==> config.mk <==
export PLATFORM = asap7
export DESIGN_NAME = part_trgt_chan_bridge
export DESIGN_NICKNAME = d
export VERILOG_FILES = /design/src/rtl/part_trgt_chan_bridge.sv
export SDC_FILE = /design/constraint.sdc
export NUM_CORES = 1
export LEC_CHECK = 0
export BUFFER_PORTS_ARGS = -buffer_cell BUFx2_ASAP7_75t_R
export CORE_MARGIN = 1
export CORE_UTILIZATION = 45
export CORNER = BC
export CTS_BUF_LIST = BUFx8_ASAP7_75t_R
export DETAILED_ROUTE_END_ITERATION = 8
export PLACE_DENSITY_LB_ADDON = 0.08
export SLEW_MARGIN = 20
export SYNTH_ARGS = -nofsm -noshare
export SYNTH_HDL_FRONTEND = slang
export SYNTH_SLANG_ARGS = --single-unit
==> constraint.sdc <==
# times in ps, capacitances in fF
create_clock -name clk_i -period 280 [get_ports clk_i]
set_input_delay 56 -clock clk_i [delete_from_list [all_inputs] [get_ports clk_i]]
set_output_delay 56 -clock clk_i [all_outputs]
set_load 2 [all_outputs]
==> src/rtl/part_trgt_chan_bridge.sv <==
// rtl/part_trgt_chan_bridge.sv - target-side co-sim bridge: mission clock edge detect, get/put channel service
module part_trgt_chan_bridge #(
  parameter int N_CH     = 4,
  parameter int DATA_W   = 8,
  parameter int WDOG_MAX = 10000,
  parameter int WDOG_W   = 14
) (
  input  logic                       clk_i,
  input  logic                       rst_ni,
  input  logic [N_CH-1:0]            mclk_i,
  input  logic                       get_en_i,
  input  logic                       put_en_i,
  output logic [N_CH-1:0]            freeze_o,
  output logic [N_CH*(DATA_W+1)-1:0] dn_vec_o,
  input  logic                       up_valid_i,
  input  logic [DATA_W-1:0]          up_data_i,
  output logic                       get_req_o,
  output logic [$clog2(N_CH)-1:0]    get_ch_o,
  input  logic                       get_ack_i,
  input  logic                       get_hit_i,
  input  logic [DATA_W:0]            get_vec_i,
  output logic                       put_req_o,
  output logic [$clog2(N_CH)-1:0]    put_ch_o,
  output logic [DATA_W:0]            put_vec_o,
  input  logic                       put_ack_i,
  output logic [N_CH-1:0]            overrun_o,
  output logic                       wdog_err_o
);
  localparam int CH_W  = $clog2(N_CH);
  localparam int VEC_W = DATA_W + 1;

  localparam logic [2:0] S_IDLE  = 3'd0;
  localparam logic [2:0] S_GET   = 3'd1;
  localparam logic [2:0] S_RETRY = 3'd2;
  localparam logic [2:0] S_SEND  = 3'd3;
  localparam logic [2:0] S_ERR   = 3'd4;

  localparam logic [WDOG_W-1:0] WDOG_LIM = WDOG_W'(WDOG_MAX);

  logic [2:0]        state;
  logic [N_CH-1:0]   mclk_d;
  logic [N_CH-1:0]   pending;
  logic [N_CH-1:0]   edge_v;
  logic [N_CH-1:0]   clr;
  logic [CH_W-1:0]   ch;
  logic [CH_W-1:0]   last;
  logic [CH_W-1:0]   sel;
  logic [CH_W-1:0]   idx;
  logic              found;
  logic              any_pend;
  logic [WDOG_W-1:0] wdog;
  logic [WDOG_W-1:0] wdog_inc;
  logic [VEC_W-1:0]  dn_vec [N_CH];

  assign edge_v   = mclk_i & ~mclk_d;
  assign any_pend = |pending;
  assign wdog_inc = (wdog >= WDOG_LIM) ? WDOG_LIM : wdog + 1'b1;

  // Round-robin: first pending channel after the last one served, wrapping.
  always_comb begin
    sel   = last;
    idx   = '0;
    found = 1'b0;
    for (int i = 1; i <= N_CH; i++) begin
      idx = CH_W'((int'(last) + i) % N_CH);
      if (!found && pending[idx]) begin
        sel   = idx;
        found = 1'b1;
      end
    end
  end

  always_comb begin
    clr = '0;
    if (state == S_IDLE && any_pend && !get_en_i && put_en_i) clr[sel] = 1'b1;
    if (state == S_GET && get_ack_i && get_hit_i) clr[ch] = 1'b1;
  end

  always_ff @(posedge clk_i or negedge rst_ni) begin
    if (!rst_ni) begin
      state     <= S_IDLE;
      mclk_d    <= '0;
      pending   <= '0;
      overrun_o <= '0;
      freeze_o  <= '0;
      ch        <= '0;
      last      <= '0;
      wdog      <= '0;
      put_vec_o <= '0;
      for (int k = 0; k < N_CH; k++) dn_vec[k] <= '0;
    end else begin
      mclk_d <= mclk_i;
      // A new edge wins over a same-cycle service clear and is not an overrun.
      pending   <= (pending & ~clr) | edge_v;
      overrun_o <= overrun_o | (edge_v & pending & ~clr);
      case (state)
        S_IDLE: begin
          if (any_pend && get_en_i) begin
            ch    <= sel;
            last  <= sel;
            state <= S_GET;
          end else if (any_pend && put_en_i) begin
            ch        <= sel;
            last      <= sel;
            put_vec_o <= {up_valid_i, up_data_i};
            state     <= S_SEND;
          end
        end
        S_GET: begin
          if (get_ack_i) begin
            if (get_hit_i) begin
              dn_vec[ch]   <= get_vec_i;
              freeze_o[ch] <= 1'b0;
              wdog         <= '0;
              if (put_en_i) begin
                put_vec_o <= {up_valid_i, up_data_i};
                state     <= S_SEND;
              end else begin
                state <= S_IDLE;
              end
            end else begin
              freeze_o[ch] <= 1'b1;
              wdog         <= wdog_inc;
              state        <= S_RETRY;
            end
          end
        end
        S_RETRY: state <= (wdog >= WDOG_LIM) ? S_ERR : S_GET;
        S_SEND:  if (put_ack_i) state <= S_IDLE;
        S_ERR:   state <= S_ERR;
        default: state <= S_IDLE;
      endcase
    end
  end

  for (genvar g = 0; g < N_CH; g++) begin : g_dn
    assign dn_vec_o[g*VEC_W +: VEC_W] = dn_vec[g];
  end

  assign get_req_o  = (state == S_GET);
  assign get_ch_o   = ch;
  assign put_req_o  = (state == S_SEND);
  assign put_ch_o   = ch;
  assign wdog_err_o = (state == S_ERR);
endmodule

==> asap7_excerpts/config.mk <==
# Some lines of asap7/config.mk
# The design's config.mk overrides what is set with ?=.
export DONT_USE_CELLS          = *x1p*_ASAP7* *xp*_ASAP7*
export DONT_USE_CELLS          += SDF* ICG*
export MIN_ROUTING_LAYER       ?= M2
export MIN_CLK_ROUTING_LAYER   ?= M4
export MAX_ROUTING_LAYER       ?= M7
==> asap7_excerpts/tech.lef <==
# Some lines of asap7/lef/asap7_tech_1x_201209.lef
LAYER M1
  TYPE ROUTING ;
  DIRECTION VERTICAL ;
  PITCH 0.036 ;
  WIDTH 0.018 ;
END M1
LAYER M2
  TYPE ROUTING ;
  DIRECTION HORIZONTAL ;
  WIDTH 0.018 ;
  PITCH 0.045 0.036 ;
END M2
LAYER M3
  TYPE ROUTING ;
  DIRECTION VERTICAL ;
  PITCH 0.036 ;
  WIDTH 0.018 ;
END M3
LAYER M4
  TYPE ROUTING ;
  DIRECTION HORIZONTAL ;
  PITCH 0.048 ;
  WIDTH 0.024 ;
END M4
LAYER M5
  TYPE ROUTING ;
  DIRECTION VERTICAL ;
  PITCH 0.048 ;
  WIDTH 0.024 ;
END M5
LAYER M6
  TYPE ROUTING ;
  DIRECTION HORIZONTAL ;
  PITCH 0.064 ;
  WIDTH 0.032 ;
END M6
LAYER M7
  TYPE ROUTING ;
  DIRECTION VERTICAL ;
  PITCH 0.064 ;
  WIDTH 0.032 ;
  TYPE ROUTING ;
  DIRECTION VERTICAL ;
END M7
# Some lines of asap7/lef/asap7sc7p5t_28_R_1x_220121a.lef
SITE asap7sc7p5t
  CLASS CORE ;
  SIZE 0.054 BY 0.270 ;
END asap7sc7p5t
==> asap7_excerpts/setRC.tcl <==
# Some lines of asap7/setRC.tcl
# kohm/um and fF/um, for estimates until the routed wires are extracted.
set_layer_rc -layer M2 -resistance 4.62311E-02 -capacitance 1.84542E-01
set_layer_rc -layer M3 -resistance 3.63251E-02 -capacitance 1.53955E-01
set_layer_rc -layer M4 -resistance 2.03083E-02 -capacitance 1.89434E-01
set_layer_rc -layer M5 -resistance 1.93005E-02 -capacitance 1.71593E-01
set_layer_rc -layer M6 -resistance 1.18619E-02 -capacitance 1.76146E-01
set_layer_rc -layer M7 -resistance 1.25311E-02 -capacitance 1.47030E-01
set_wire_rc -signal -resistance 3.23151E-02 -capacitance 1.73323E-01
set_wire_rc -clock -resistance 5.13971E-02 -capacitance 1.44549E-01
==> asap7_excerpts/cells.lib <==
/* Excerpt of the cell library that the flow read, with its values unchanged. Cells: for some kinds
   of gate, the type with the most instances after synthesis of run 1. Some cells of the worst setup
   path after layout of run 1 are included. Some of that path's arcs have their delay table, in
   full. All files have the units and conditions of the first. Other cells, attributes and tables
   are omitted. */
/* asap7/lib/NLDM/asap7sc7p5t_AO_RVT_FF_nldm_211120.lib.gz */
library (asap7sc7p5t_AO_RVT_FF_nldm_211120) {
  delay_model : table_lookup;
  capacitive_load_unit (1,ff);
  leakage_power_unit : "1pW";
  time_unit : "1ps";
  voltage_unit : "1V";
  nom_temperature : 0;
  nom_voltage : 0.77;
  operating_conditions (PVT_0P77V_0C) {
    process : 1;
    temperature : 0;
    voltage : 0.77;
  }
  cell (AO21x1_ASAP7_75t_R) {
    area : 0.08748;
    leakage_power () {
      value : 82.0151;
    }
    pin (Y) {
      direction : output;
      function : "(A1 * A2) + (B)";
      max_capacitance : 46.08;
    }
    pin (A1) {
      direction : input;
      capacitance : 0.620008;
    }
    pin (A2) {
      direction : input;
      capacitance : 0.634173;
    }
    pin (B) {
      direction : input;
      capacitance : 0.634463;
    }
  }
}
/* asap7/lib/NLDM/asap7sc7p5t_INVBUF_RVT_FF_nldm_220122.lib.gz */
library (asap7sc7p5t_INVBUF_RVT_FF_nldm_211120) {
  cell (INVx1_ASAP7_75t_R) {
    area : 0.04374;
    leakage_power () {
      value : 32.6162;
    }
    pin (Y) {
      direction : output;
      function : "!A";
      max_capacitance : 46.08;
    }
    pin (A) {
      direction : input;
      capacitance : 0.683716;
    }
  }
}
/* asap7/lib/NLDM/asap7sc7p5t_OA_RVT_FF_nldm_211120.lib.gz */
library (asap7sc7p5t_OA_RVT_FF_nldm_211120) {
  lu_table_template (delay_template_7x7_x1) {
    variable_1 : input_net_transition;
    variable_2 : total_output_net_capacitance;
  }
  cell (OA21x2_ASAP7_75t_R) {
    area : 0.10206;
    pin (Y) {
      direction : output;
      function : "(A1 * B) + (A2 * B)";
      max_capacitance : 92.16;
      timing () {
        related_pin : "A2";
        timing_sense : positive_unate;
        timing_type : combinational;
        cell_rise (delay_template_7x7_x1) {
          index_1 ("5, 10, 20, 40, 80, 160, 320");
          index_2 ("1.44, 2.88, 5.76, 11.52, 23.04, 46.08, 92.16");
          values ( \
            "15.2143, 17.7537, 22.1247, 30.0631, 45.4002, 75.8248, 136.576", \
            "16.5926, 19.1316, 23.4977, 31.4478, 46.7988, 77.2226, 137.975", \
            "19.3188, 21.8512, 26.2193, 34.1652, 49.5141, 79.9477, 140.704", \
            "23.0486, 25.6471, 30.0836, 38.1596, 53.4996, 83.9296, 144.691", \
            "27.9889, 30.6304, 35.08, 43.1209, 58.5988, 89.0958, 149.844", \
            "34.1235, 36.9987, 41.5767, 49.6588, 64.9275, 95.4723, 156.282", \
            "41.4966, 44.7201, 49.645, 57.9895, 73.3779, 103.632, 164.604" \
          );
        }
      }
    }
    pin (A1) {
      direction : input;
      capacitance : 0.618357;
    }
    pin (A2) {
      direction : input;
      capacitance : 0.64849;
    }
    pin (B) {
      direction : input;
      capacitance : 0.636321;
    }
  }
}
/* asap7/lib/NLDM/asap7sc7p5t_SIMPLE_RVT_FF_nldm_211120.lib.gz */
library (asap7sc7p5t_SIMPLE_RVT_FF_nldm_250407) {
  cell (AND2x2_ASAP7_75t_R) {
    area : 0.08748;
    cell_leakage_power : 91.3895;
    leakage_power () {
      value : 91.3895;
    }
    pin (Y) {
      direction : output;
      function : "(A * B)";
      max_capacitance : 92.16;
    }
    pin (A) {
      direction : input;
      capacitance : 0.565527;
    }
    pin (B) {
      direction : input;
      capacitance : 0.577011;
    }
  }
}
/* asap7/lib/NLDM/asap7sc7p5t_SEQ_RVT_FF_nldm_220123.lib */
library (asap7sc7p5t_SEQ_RVT_FF_nldm_220123) {
  lu_table_template (delay_template_7x7) {
    variable_1 : input_net_transition;
    variable_2 : total_output_net_capacitance;
  }
  cell (DFFASRHQNx1_ASAP7_75t_R) {
    area : 0.37908;
    leakage_power () {
      value : 190.671;
    }
    pin (QN) {
      direction : output;
      function : "IQN";
      max_capacitance : 46.08;
      timing () {
        related_pin : "CLK";
        timing_sense : non_unate;
        timing_type : rising_edge;
        cell_rise (delay_template_7x7) {
          index_1 ("5, 10, 20, 40, 80, 160, 320");
          index_2 ("0.72, 1.44, 2.88, 5.76, 11.52, 23.04, 46.08");
          values ( \
            "36.9439, 40.4758, 46.3054, 55.9834, 72.4464, 103.23, 163.707", \
            "38.459, 42.001, 47.8334, 57.5094, 74.0094, 104.727, 165.441", \
            "41.1668, 44.7092, 50.5411, 60.2201, 76.7139, 107.432, 168.159", \
            "45.1073, 48.6359, 54.4694, 64.1477, 80.6348, 111.372, 172.001", \
            "50.24, 53.786, 59.6159, 69.2883, 85.7843, 116.456, 177.253", \
            "56.9003, 60.432, 66.263, 75.9417, 92.3965, 123.158, 183.723", \
            "64.9872, 68.507, 74.3301, 83.9773, 100.474, 131.281, 191.669" \
          );
        }
      }
    }
    pin (CLK) {
      direction : input;
      capacitance : 0.503152;
    }
    pin (D) {
      direction : input;
      capacitance : 0.623429;
    }
    pin (RESETN) {
      direction : input;
      capacitance : 0.802909;
    }
    pin (SETN) {
      direction : input;
      capacitance : 1.16446;
    }
    ff (IQN,IQNN) {
      clear : "!SETN";
      clocked_on : "CLK";
      next_state : "!D";
      preset : "!RESETN";
    }
  }
}
=== The excerpt's cells in the synthesized netlist of run 1 ===
{| class="wikitable"
|+ Cells by type
! library cell !! number !! area (sq um)
|-
| DFFASRHQNx1 || 80 || 30.326
|-
| INVx1 || 70 || 3.062
|-
| AO21x1 || 52 || 4.549
|-
| AND2x2 || 43 || 3.762
|-
| OA21x2 || 10 || 1.021
|-
| types not in the excerpt (29) || 134 || 13.807
|-
| total || 389 || 56.527
|}

=== Worst setup path after layout of run 1, arc by arc ===
With extracted wires. A load is pins plus wire; the timer also models wire resistance, so a delay can differ from the table's value at that load.

* Path kind: register to register
* Clock arrival at the launching flip-flop: 40.1 ps

{| class="wikitable"
|+ Arc by arc
! library cell !! timing arc !! edges !! wire delay to the input (ps) !! input slew (ps) !! load capacitance (fF) !! arc delay (ps) !! output arrival (ps)
|-
| DFFASRHQNx1 || CLK to QN || rise to rise || 0.0 || 12.2 || 9.74 || 69.1 || 109.1
|-
| INVx5 || A to Y || rise to fall || 1.0 || 69.4 || 4.06 || 11.1 || 121.2
|-
| OR4x1 || C to Y || fall to fall || 0.2 || 16.2 || 7.33 || 45.9 || 167.3
|-
| OR3x1 || C to Y || fall to fall || 1.1 || 44.7 || 2.39 || 30.8 || 199.2
|-
| NOR2x1 || B to Y || fall to rise || 0.2 || 18.0 || 10.11 || 33.5 || 232.9
|-
| OA21x2 || A2 to Y || rise to rise || 2.2 || 65.2 || 0.68 || 24.8 || 259.9
|}

* Arrival: 259.9 ps
* Required time: 306.4 ps
* Path slack: 46.5 ps

==> results of run 1 <==
## critical path: stages (launching register included)
cell and delay [ps]:
DFFASRHQNx1 69, INVx5 11, OR4x1 46, OR3x1 31, NOR2x1 34, OA21x2 25
## metal layers
layer	wire (um)	up-vias	GRT usage [%]	part of all wire [%]
M1	-	1510	-	-
M2	474	2200	19.3	42
M3	525	220	15.1	46
M4	109	39	2.96	9.6
M5	29	0	2.79	2.5
M6	0	0	0	0
M7	0	-	0	0
## cells in the mapped netlist, types with 5 or more instances
cell / number
OA21x2: 10
NOR2x1: 18
OR4x1: 10
OR3x1: 13
AND2x2: 43
AND4x1: 6
INVx1: 70
OR2x2: 5
BUFx3: 11
AO21x1: 52
AND3x1: 15
DFFASRHQNx1: 80
OAI21x1: 6
## flip-flops by register name (all words and copies together), names as in the netlist
signal and count:
dn_vec_o 36, put_vec_o 9, pending 4, mclk_d 4
overrun_o 4, wdog 14, state 3, freeze_o 4
last 2
## power by group
part	total (W)	internal [W]	leakage, nW	switching, W
registers	0.000743	0.000632	9.09	0.000110
logic	0.000844	0.000420	21.8	0.000424
clock network	0.000331	0.000171	1.80	0.000160
## per-stage QoR
stage,utilization [%],hold slack (ps)
after floorplan,-,38.3
after global placement,54.7,42.4
after detailed placement,54.7,42.4
after CTS,56.4,14.3
after global routing,56.4,13.6
final,56.4,16.0
## cell type report
class,instances,area (um^2),area share (%)
tap,82,2.39,3.42
timing repair buffer,92,6.82,9.77
multi-input combinational,216,21.2,30.4
tie,80,3.50,5.01
clock buffer,10,1.75,2.51
inverter,75,3.40,4.87
sequential,80,30.3,43.4
clock inverter,6,0.423,0.606
## logic make-up (layout without fill, tap and decap cells)
logic type,count (synthesis),after routing,synth area share (%)
compound gates,87,87,15.7
other cells,1,80,0.0774
flops,80,80,53.6
xor+xnor,5,5,1.42
buf+inv,92,183,8.74
simple gates,124,124,20.5
## how the worst min path moves through the flow
stage | from | end | slack, ps | depth (start not counted)
2_1_floorplan | freeze_o[2] | freeze_o[2] | 38 | 1
3_3_place_gp | freeze_o[1] | freeze_o[1] | 42 | 1
3_5_place_dp | freeze_o[2] | freeze_o[2] | 42 | 1
4_1_cts | mclk_i[0] | mclk_d[0] | 14 | 1
5_1_grt | mclk_i[0] | mclk_d[0] | 14 | 1
6_report | mclk_i[0] | mclk_d[0] | 16 | 1
==> results.toml, run 1 <==
[grt]
grt_overflow_total = 0
grt_pass1_wl_um = 1820
grt_pass1_vias = 3703
track_usage_pct = 8.10
grt_max_degree = 81

[place]
port_buffers = 88
dpl-instance-area_um2 = 67.7
gp_congestion = 0.520
place_ws_ps = 50.6
numPlacedInstances = 625
dp_hpwl_um = 848

[critical_path]
endpoint = "dn_vec_o[25]"
r2r-end = "dn_vec_o[25]"
r2r_cells = 5
cp.arrival_ps = 260
cp.required_ps = 306
cp-end-kind = "flop"
cp_max_fo = 10
worstReg2RegStart = "state[2]"
criticalPathCategory = "flop to flop"
r2r_setup_slack_ps = 46
crit_path_start_kind = "flop"
startpoint = "state[2]"

[sta]
fin_crit_ps = 234
slew_viol_final = 0
fin_crit_sh_pct = 83.4
finalSetupTns_ps = 0
skew_ps = 2.72
slew_headroom_pct = 50.8
fmax_mhz = 4280
fin_ws_ps = 46.5
timing_worst_slew_pin_value_ps = 157
rsz0062_at_grt = "no"
hold_viol = 0
setup_viol = 0

[floorplanning]
dieArea_um2 = 174
num_rows = 41
dieWidth_um = 13.2
die_h_um = 13.2
initial_core_util_pct = 45.7
num_io_pins = 89
core-area_um2 = 124

[worst_hold_path]
hold_path.class = "input pin to flop"

[layout]
fin_cells = 641
final_cell_mix = "BUFx2, DFFASRHQNx1, TIEHIx1"
layout_commonest_cell = "BUFx2"
nets = 583
postLayoutCellArea_um2 = 69.8
drive_above_1_share_pct = 32.9
antenna_cells = 0
area_delta_synth_final_pct = 23.5
fillers = 694

[logic_synthesis]
syn-cell-area_um2 = 56.5
ys_warn_count = 1
yosys-top-cells-area = "DFFASRHQNx1, AO21x1, AND2x2"
ys_ff_latch = 80
synth_async_sr_flop_share_pct = 100
synth_top_area_share_pct = 53.6
syn_avg_cell_area_um2 = 0.145
ys_seq_area_share_pct = 53.6
yosysTopAreaCell = "DFFASRHQNx1"
synth_cell_types = 34
syn_inst = 389
ys.flop_type = "DFFASRHQNx1"

[clock_network]
cts_tree = "built"
cts_setup_buffers = 0
cts_buffer_depth = 2
cts_buffers = 9
clk_pin_slew_ps = 13
post_cts_resized = 0
root_buffer = "BUFx8"
cts_hold_buffers = 0
cts.sinks = 80
htree_levels = 3
worstSkewPairLatency_ps = 41

[power]
vdd_drop_max_v = 0.0118
power_density_mw_per_mm2 = 27500
p_total_w = 0.00192
leakagePower_nw = 32.7

[drt]
wl_per_cell_um = 1.78
vias = 3969
drt_first_pass_iters = 4
drc_errors = 0
first_iter_violations = 58
via_per_inst = 6.19
routed_wl_um = 1140
drtAntennaViolNets = 0

[job]
cap_viol_max_count = 0

[run_status]
status = "complete, no violations"
No activity file was read; power rests on OpenSTA's default activity.
==> run 2: changes to the inputs <==
--- a/config.mk
+++ b/config.mk
@@ -5,6 +5,7 @@
 export SDC_FILE = /design/constraint.sdc
 export NUM_CORES = 1
 export LEC_CHECK = 0
+export ABC_AREA = 1
 export BUFFER_PORTS_ARGS = -buffer_cell BUFx2_ASAP7_75t_R
 export CORE_MARGIN = 1
 export CORE_UTILIZATION = 45
==> constraint.sdc (replaced) <==
# times in ps, capacitances in fF
create_clock -name clk_i -period 190 [get_ports clk_i]
set_input_delay 38 -clock clk_i [delete_from_list [all_inputs] [get_ports clk_i]]
set_output_delay 38 -clock clk_i [all_outputs]
set_load 2 [all_outputs]
==> run 2 against run 1 <==
  * The run now ends with negative setup slack unresolved
  * Combinational power rose to 2.8 times the previous value
  * Final cell count grew 20%
  * Sequential share of layout area decreased by 7.1 points
  * Clock-buffer cell count stayed put
  * Final area is 20% higher
  * Clock skew about the same
  * Flip-flop and latch count is the same
==> results.toml, run 2 <==
[drt]
drc_errors = 0
first_iter_violations = 69
wl_m4_um = 93
m3_length_um = 590
via_per_inst = 5.88
wl_m2_um = 514
wl_per_cell_um = 1.62
vias = 4532
drt_first_pass_iters = 4
routed_wl_um = 1250
drtAntennaViolNets = 0

[sta]
timing_worst_slew_pin_value_ps = 83.3
slew_viol_final = 0
fin_crit_sh_pct = 110
fmax_mhz = 4800
rsz0062_at_grt = "yes"
slew_headroom_pct = 74.0
setup_viol = 21
fin_crit_ps = 208
hold_viol = 0
fin_ws_ps = -18.1
skew_ps = 2.69

[layout]
final_util_pct = 61.6
antenna_cells = 0
fin_cells = 771
layout_commonest_cell = "BUFx2"
area_delta_synth_final_pct = 34.9
largest_reg_flops = 36
nets = 709
drive_above_1_share_pct = 35.3
final_cell_mix = "BUFx2, DFFASRHQNx1, TIEHIx1"

[clock_network]
clk_pin_slew_ps = 13
cts.sinks = 80
worstSkewPairLatency_ps = 41
root_buffer = "BUFx8"
cts_tree = "built"
cts_buffer_depth = 2
cts_buffers = 9
htree_levels = 3

[logic_synthesis]
ys_top_cells_by_count = "INVx1, DFFASRHQNx1, NOR2x1, AO21x1, NAND2x1"
synth_cell_types = 34
syn_avg_cell_area_um2 = 0.139
ys_seq_area_share_pct = 49.0
synth_most_common_cell = "INVx1"
yosys-top-cells-area = "DFFASRHQNx1, NOR2x1, AO21x1"
ys_ff_latch = 80
ys_warn_count = 1
synth_top_area_share_pct = 49.0
ys.flop_type = "DFFASRHQNx1"
syn-cell-area_um2 = 61.9
syn_inst = 445
yosysTopAreaCell = "DFFASRHQNx1"
synth_async_sr_flop_share_pct = 100

[floorplanning]
initial_core_util_pct = 45.7
num_io_pins = 89
num_rows = 43
core-area_um2 = 135
die_h_um = 13.7
dieArea_um2 = 188
dieWidth_um = 13.7

[critical_path]
criticalPathCategory = "flop to flop"
crit_path_start_kind = "flop"
cp.arrival_ps = 235
cp_max_fo = 7
slowest_stage = "DFFASRHQNx1"
crit_path_max_incr_delay_ps = 43
cp_cell_sequence = "BUFx3 -> INVx8 -> NAND2x2 -> NAND2x2 -> NOR2x1 -> BUFx3 -> NOR2x1 -> AOI21x1 -> NOR2x1 -> AOI21x1 -> OAI21x1 -> OAI21x1"
cp-end-kind = "flop"
cp.required_ps = 217
cpMostUsedCell = "NOR2x1"

[grt]
grt_pass1_vias = 4323
track_usage_pct = 8.36
grt_max_degree = 32
grt_overflow_total = 0
grt_pass1_wl_um = 2050

[power]
leakagePower_nw = 43.9
vdd_drop_max_v = 0.0189
power_density_mw_per_mm2 = 48400

[place]
numPlacedInstances = 739
place_ws_ps = -16.1
dp_hpwl_um = 949
port_buffers = 88
gp_congestion = 0.560

[run_status]
status = "finished with violations"
violations = "negative setup slack"

[job]
cap_viol_max_count = 0

[worst_hold_path]
hold_path.class = "input pin to async pin"
-- run 2: report_power, final --
| group | total, W | switching, W | internal [W] |
|---|---|---|---|
| logic | 0.00236 | 0.00123 | 0.00113 |
| clock network | 0.000503 | 0.000246 | 0.000257 |
| registers | 0.00118 | 0.000194 | 0.000986 |
| total | 0.00404 | 0.00167 | 0.00237 |
-- run 2: worst paths after layout --
path                               from      endpoint  slack (ps)  cells after the start
min reg2reg                overrun_o[3]  overrun_o[3]          37                      1
min                              rst_ni  put_vec_o[6]           8                      1
max in group asynchronous        rst_ni       wdog[0]         122                      2
max                             last[0]  overrun_o[0]         -18                     12
min in group clk_i            mclk_i[1]     mclk_d[1]           8                      2
max reg2reg                     last[0]  overrun_o[0]         -18                     12
-- run 2: cell families after synthesis --
family | after synthesis | synth area share (%)
AOI/OAI and AO/OA | 102 | 16.9
xor gates and xnor gates | 3 | 0.801
buffers and inverters | 106 | 9.88
DFF | 80 | 49.0
other | 1 | 0.0707
and+or+nand+nor | 153 | 23.4
-- run 2: timing repair --
item	in CTS	in global routing
pin swaps	8	2
resized for setup	11	18
setup buffers	4	5
hold endpoints to repair	4	0
hold buffers	4	0
setup endpoints to repair	22	44
gates cloned	0	3
-- run 2: cell type report --
type	instances	area, um^2
fill	758	52.0
inverter	86	4.02
clock buffer	10	1.75
tie	80	3.50
sequential	80	30.3
timing repair buffer	165	14.1
clock inverter	6	0.510
tap	86	2.51
multi-input combinational	258	26.8
-- run 2: per-layer routing --
layer / vias to the layer above / GRT usage, % / share of wire [%]
M5: 0 / 3.45 / 4.0
M3: 220 / 16.0 / 47
M1: 1782 / - / -
M7: - / 0 / 0
M4: 50 / 2.68 / 7.5
M6: 0 / 0 / 0
M2: 2480 / 19.1 / 41
-- run 2: critical path, delay by kind of cell (launching register included) --
family | cells | cell delay (ps)
flip-flops | 1 | 43
buffers and inverters | 3 | 44
AND/OR/NAND/NOR | 5 | 56
AO/OA/AOI/OAI | 4 | 49
-- run 2: stage by stage --
step	hold WS (ps)	power (W)	TNS (ps)	cell area (um^2)
6_report	7.70	0.00404	-211	83.5
3_5_place_dp	37.3	0.00343	-139	78.8
4_1_cts	6.44	0.00400	-184	82.0
5_1_grt	5.63	0.00419	-344	83.5
3_3_place_gp	36.9	0.00342	-116	78.8
2_1_floorplan	21.1	0.00280	-141	66.0
==> run 3: changes to the inputs <==
--- a/config.mk
+++ b/config.mk
@@ -17,3 +17,4 @@
 export SYNTH_ARGS = -nofsm -noshare
 export SYNTH_HDL_FRONTEND = slang
 export SYNTH_SLANG_ARGS = --single-unit
+export TNS_END_PERCENT = 10
==> run 3 against run 2 <==
  * The flow still finishes with violations (negative setup slack)
  * Die area unchanged
  * Global-route usage up 0.15 points
  * Combinational power barely moved
  * Register-to-register slack hardly changed
  * Utilization fell by 0.88 points
  * Final area is 1.4% lower
  * Clock-buffer cell count rose by 2
  * Worst setup slack got worse by 0.45 ps
  * First-iteration DRC count is 71% higher
  * Non-clock buffer count shrank 8
  * Sequential power about the same
  * Critical path type unchanged
  * Largest power group unchanged
==> results.toml, run 3 (synthesis results as in run 2) <==
[critical_path]
slowest_stage = "DFFASRHQNx1"
crit_buf_inv = 4
cp.required_ps = 217
crit_family = "compound AO/OA/AOI/OAI gates"
cp_max_fo = 7
r2r_setup_slack_ps = -19
cp.depth = 12
cp-end-kind = "flop"
endpoint = "overrun_o[0]"
cp_cell_sequence = "BUFx6f -> INVx8 -> BUFx6f -> NOR2x2 -> OAI21x1 -> NAND2x2 -> BUFx3 -> AOI21x1 -> NOR2x1 -> AOI21x1 -> OAI21x1 -> OAI21x1"
cp.arrival_ps = 235
startpoint = "last[0]"
crit_path_start_kind = "flop"
criticalPathCategory = "flop to flop"
cpMostUsedCell = "OAI21x1"
r2r-end = "overrun_o[0]"
crit_path_max_incr_delay_ps = 46
worstReg2RegStart = "last[0]"
r2r_cells = 12

[sta]
fin_crit_ps = 209
fin_ws_ps = -18.6
slew_headroom_pct = 71.0
timing_worst_slew_pin_value_ps = 92.7
fmax_mhz = 4790
fin_crit_sh_pct = 110
slew_viol_final = 0
hold_viol = 0
setup_viol = 20
rsz0062_at_grt = "yes"
skew_ps = 2.78

[drt]
routed_wl_um = 1260
drc_errors = 0
via_per_inst = 5.91
drtAntennaViolNets = 0
vias = 4513
wl_per_cell_um = 1.65
first_iter_violations = 118
drt_first_pass_iters = 4

[place]
numPlacedInstances = 739
gp_congestion = 0.568
port_buffers = 88
dp_hpwl_um = 965

[job]
cap_viol_max_count = 0

[grt]
grt_overflow_total = 0
grt_pass1_wl_um = 2060
track_usage_pct = 8.51
grt_max_degree = 34
grt_pass1_vias = 4221

[clock_network]
worstSkewPairLatency_ps = 42
root_buffer = "BUFx8"
cts_tree = "built"
cts.sinks = 80
htree_levels = 3
cts_buffers = 9
clk_pin_slew_ps = 13
cts_buffer_depth = 2

[layout]
antenna_cells = 0
nets = 701
final_util_pct = 60.7
drive_above_1_share_pct = 32.8
largest_reg_flops = 36
final_cell_mix = "BUFx2, DFFASRHQNx1, TIEHIx1"
fin_cells = 763
layout_commonest_cell = "BUFx2"
area_delta_synth_final_pct = 33.0

[floorplanning]
dieArea_um2 = 188
core-area_um2 = 135
dieWidth_um = 13.7
initial_core_util_pct = 45.7
num_io_pins = 89
num_rows = 43
die_h_um = 13.7

[power]
p_total_w = 0.00402
vdd_drop_max_v = 0.0173
leakagePower_nw = 42.8
power_density_mw_per_mm2 = 48900

[worst_hold_path]
hold_path.class = "input pin to async pin"

[run_status]
status = "finished with violations"
violations = "negative setup slack"
run 3: layout make-up:
cell class | instances | area, um^2
inverters | 86 | 3.98
fillers | 741 | 53.2
tie cells | 80 | 3.50
multi-input cells | 258 | 26.1
clock inverters | 4 | 0.306
clock buffers | 12 | 2.10
flip-flops and latches | 80 | 30.3
well taps | 86 | 2.51
repair buffers | 157 | 13.4
run 3: worst min-delay path by stage:
stage	endpoint	slack, ps
global placement	overrun_o[3]	38
CTS	put_vec_o[6]	7
floorplan	dn_vec_o[0]	21
detailed placement	overrun_o[1]	37
global route	put_vec_o[6]	5
finish	put_vec_o[3]	5
run 3: per-stage QoR:
step | setup TNS, ps | cell area, um^2 | hold WS, ps | setup WS [ps]
2_1_floorplan | -275 | 65.5 | 21.1 | -13.7
3_3_place_gp | -175 | 78.3 | 37.6 | -16.2
3_5_place_dp | -224 | 78.3 | 37.4 | -20.1
4_1_cts | -176 | 82.0 | 6.51 | -17.8
5_1_grt | -332 | 82.3 | 4.71 | -26.3
6_report | -209 | 82.3 | 4.82 | -18.6
run 3: report_power, final:
group	switching (W)	internal [W]	leakage (nW)
sequential	0.000176	0.000986	9.29
combinational	0.00123	0.00110	31.5
clock	0.000234	0.000295	2.04
total	0.00164	0.00238	42.8
run 3: metal layers:
layer | wire, um | share of wire (%) | global-route usage, % | up-vias
M1 | - | - | - | 1765
M5 | 49 | 3.9 | 3.48 | 0
M7 | 0 | 0 | 0 | -
M4 | 96 | 7.6 | 2.66 | 54
M2 | 505 | 40 | 19.1 | 2463
M6 | 0 | 0 | 0 | 0
M3 | 608 | 48 | 16.6 | 231
run 3: timing repair:
| item | CTS | global route |
|---|---|---|
| hold endpoints to repair | 4 | 0 |
| resized for setup | 16 | 8 |
| pin swaps | 10 | 10 |
| hold buffers | 4 | 0 |
| setup endpoints to repair | 22 | 42 |
| gates cloned | 1 | 0 |
| setup buffers | 3 | 0 |
run 3: worst reg2reg max path, delay by kind of cell (launching register included):
kind,cells,stage delay [ps]
AOI/OAI and AO/OA,5,61
DFF,1,46
and+or+nand+nor,3,28
buffers and inverters,4,61
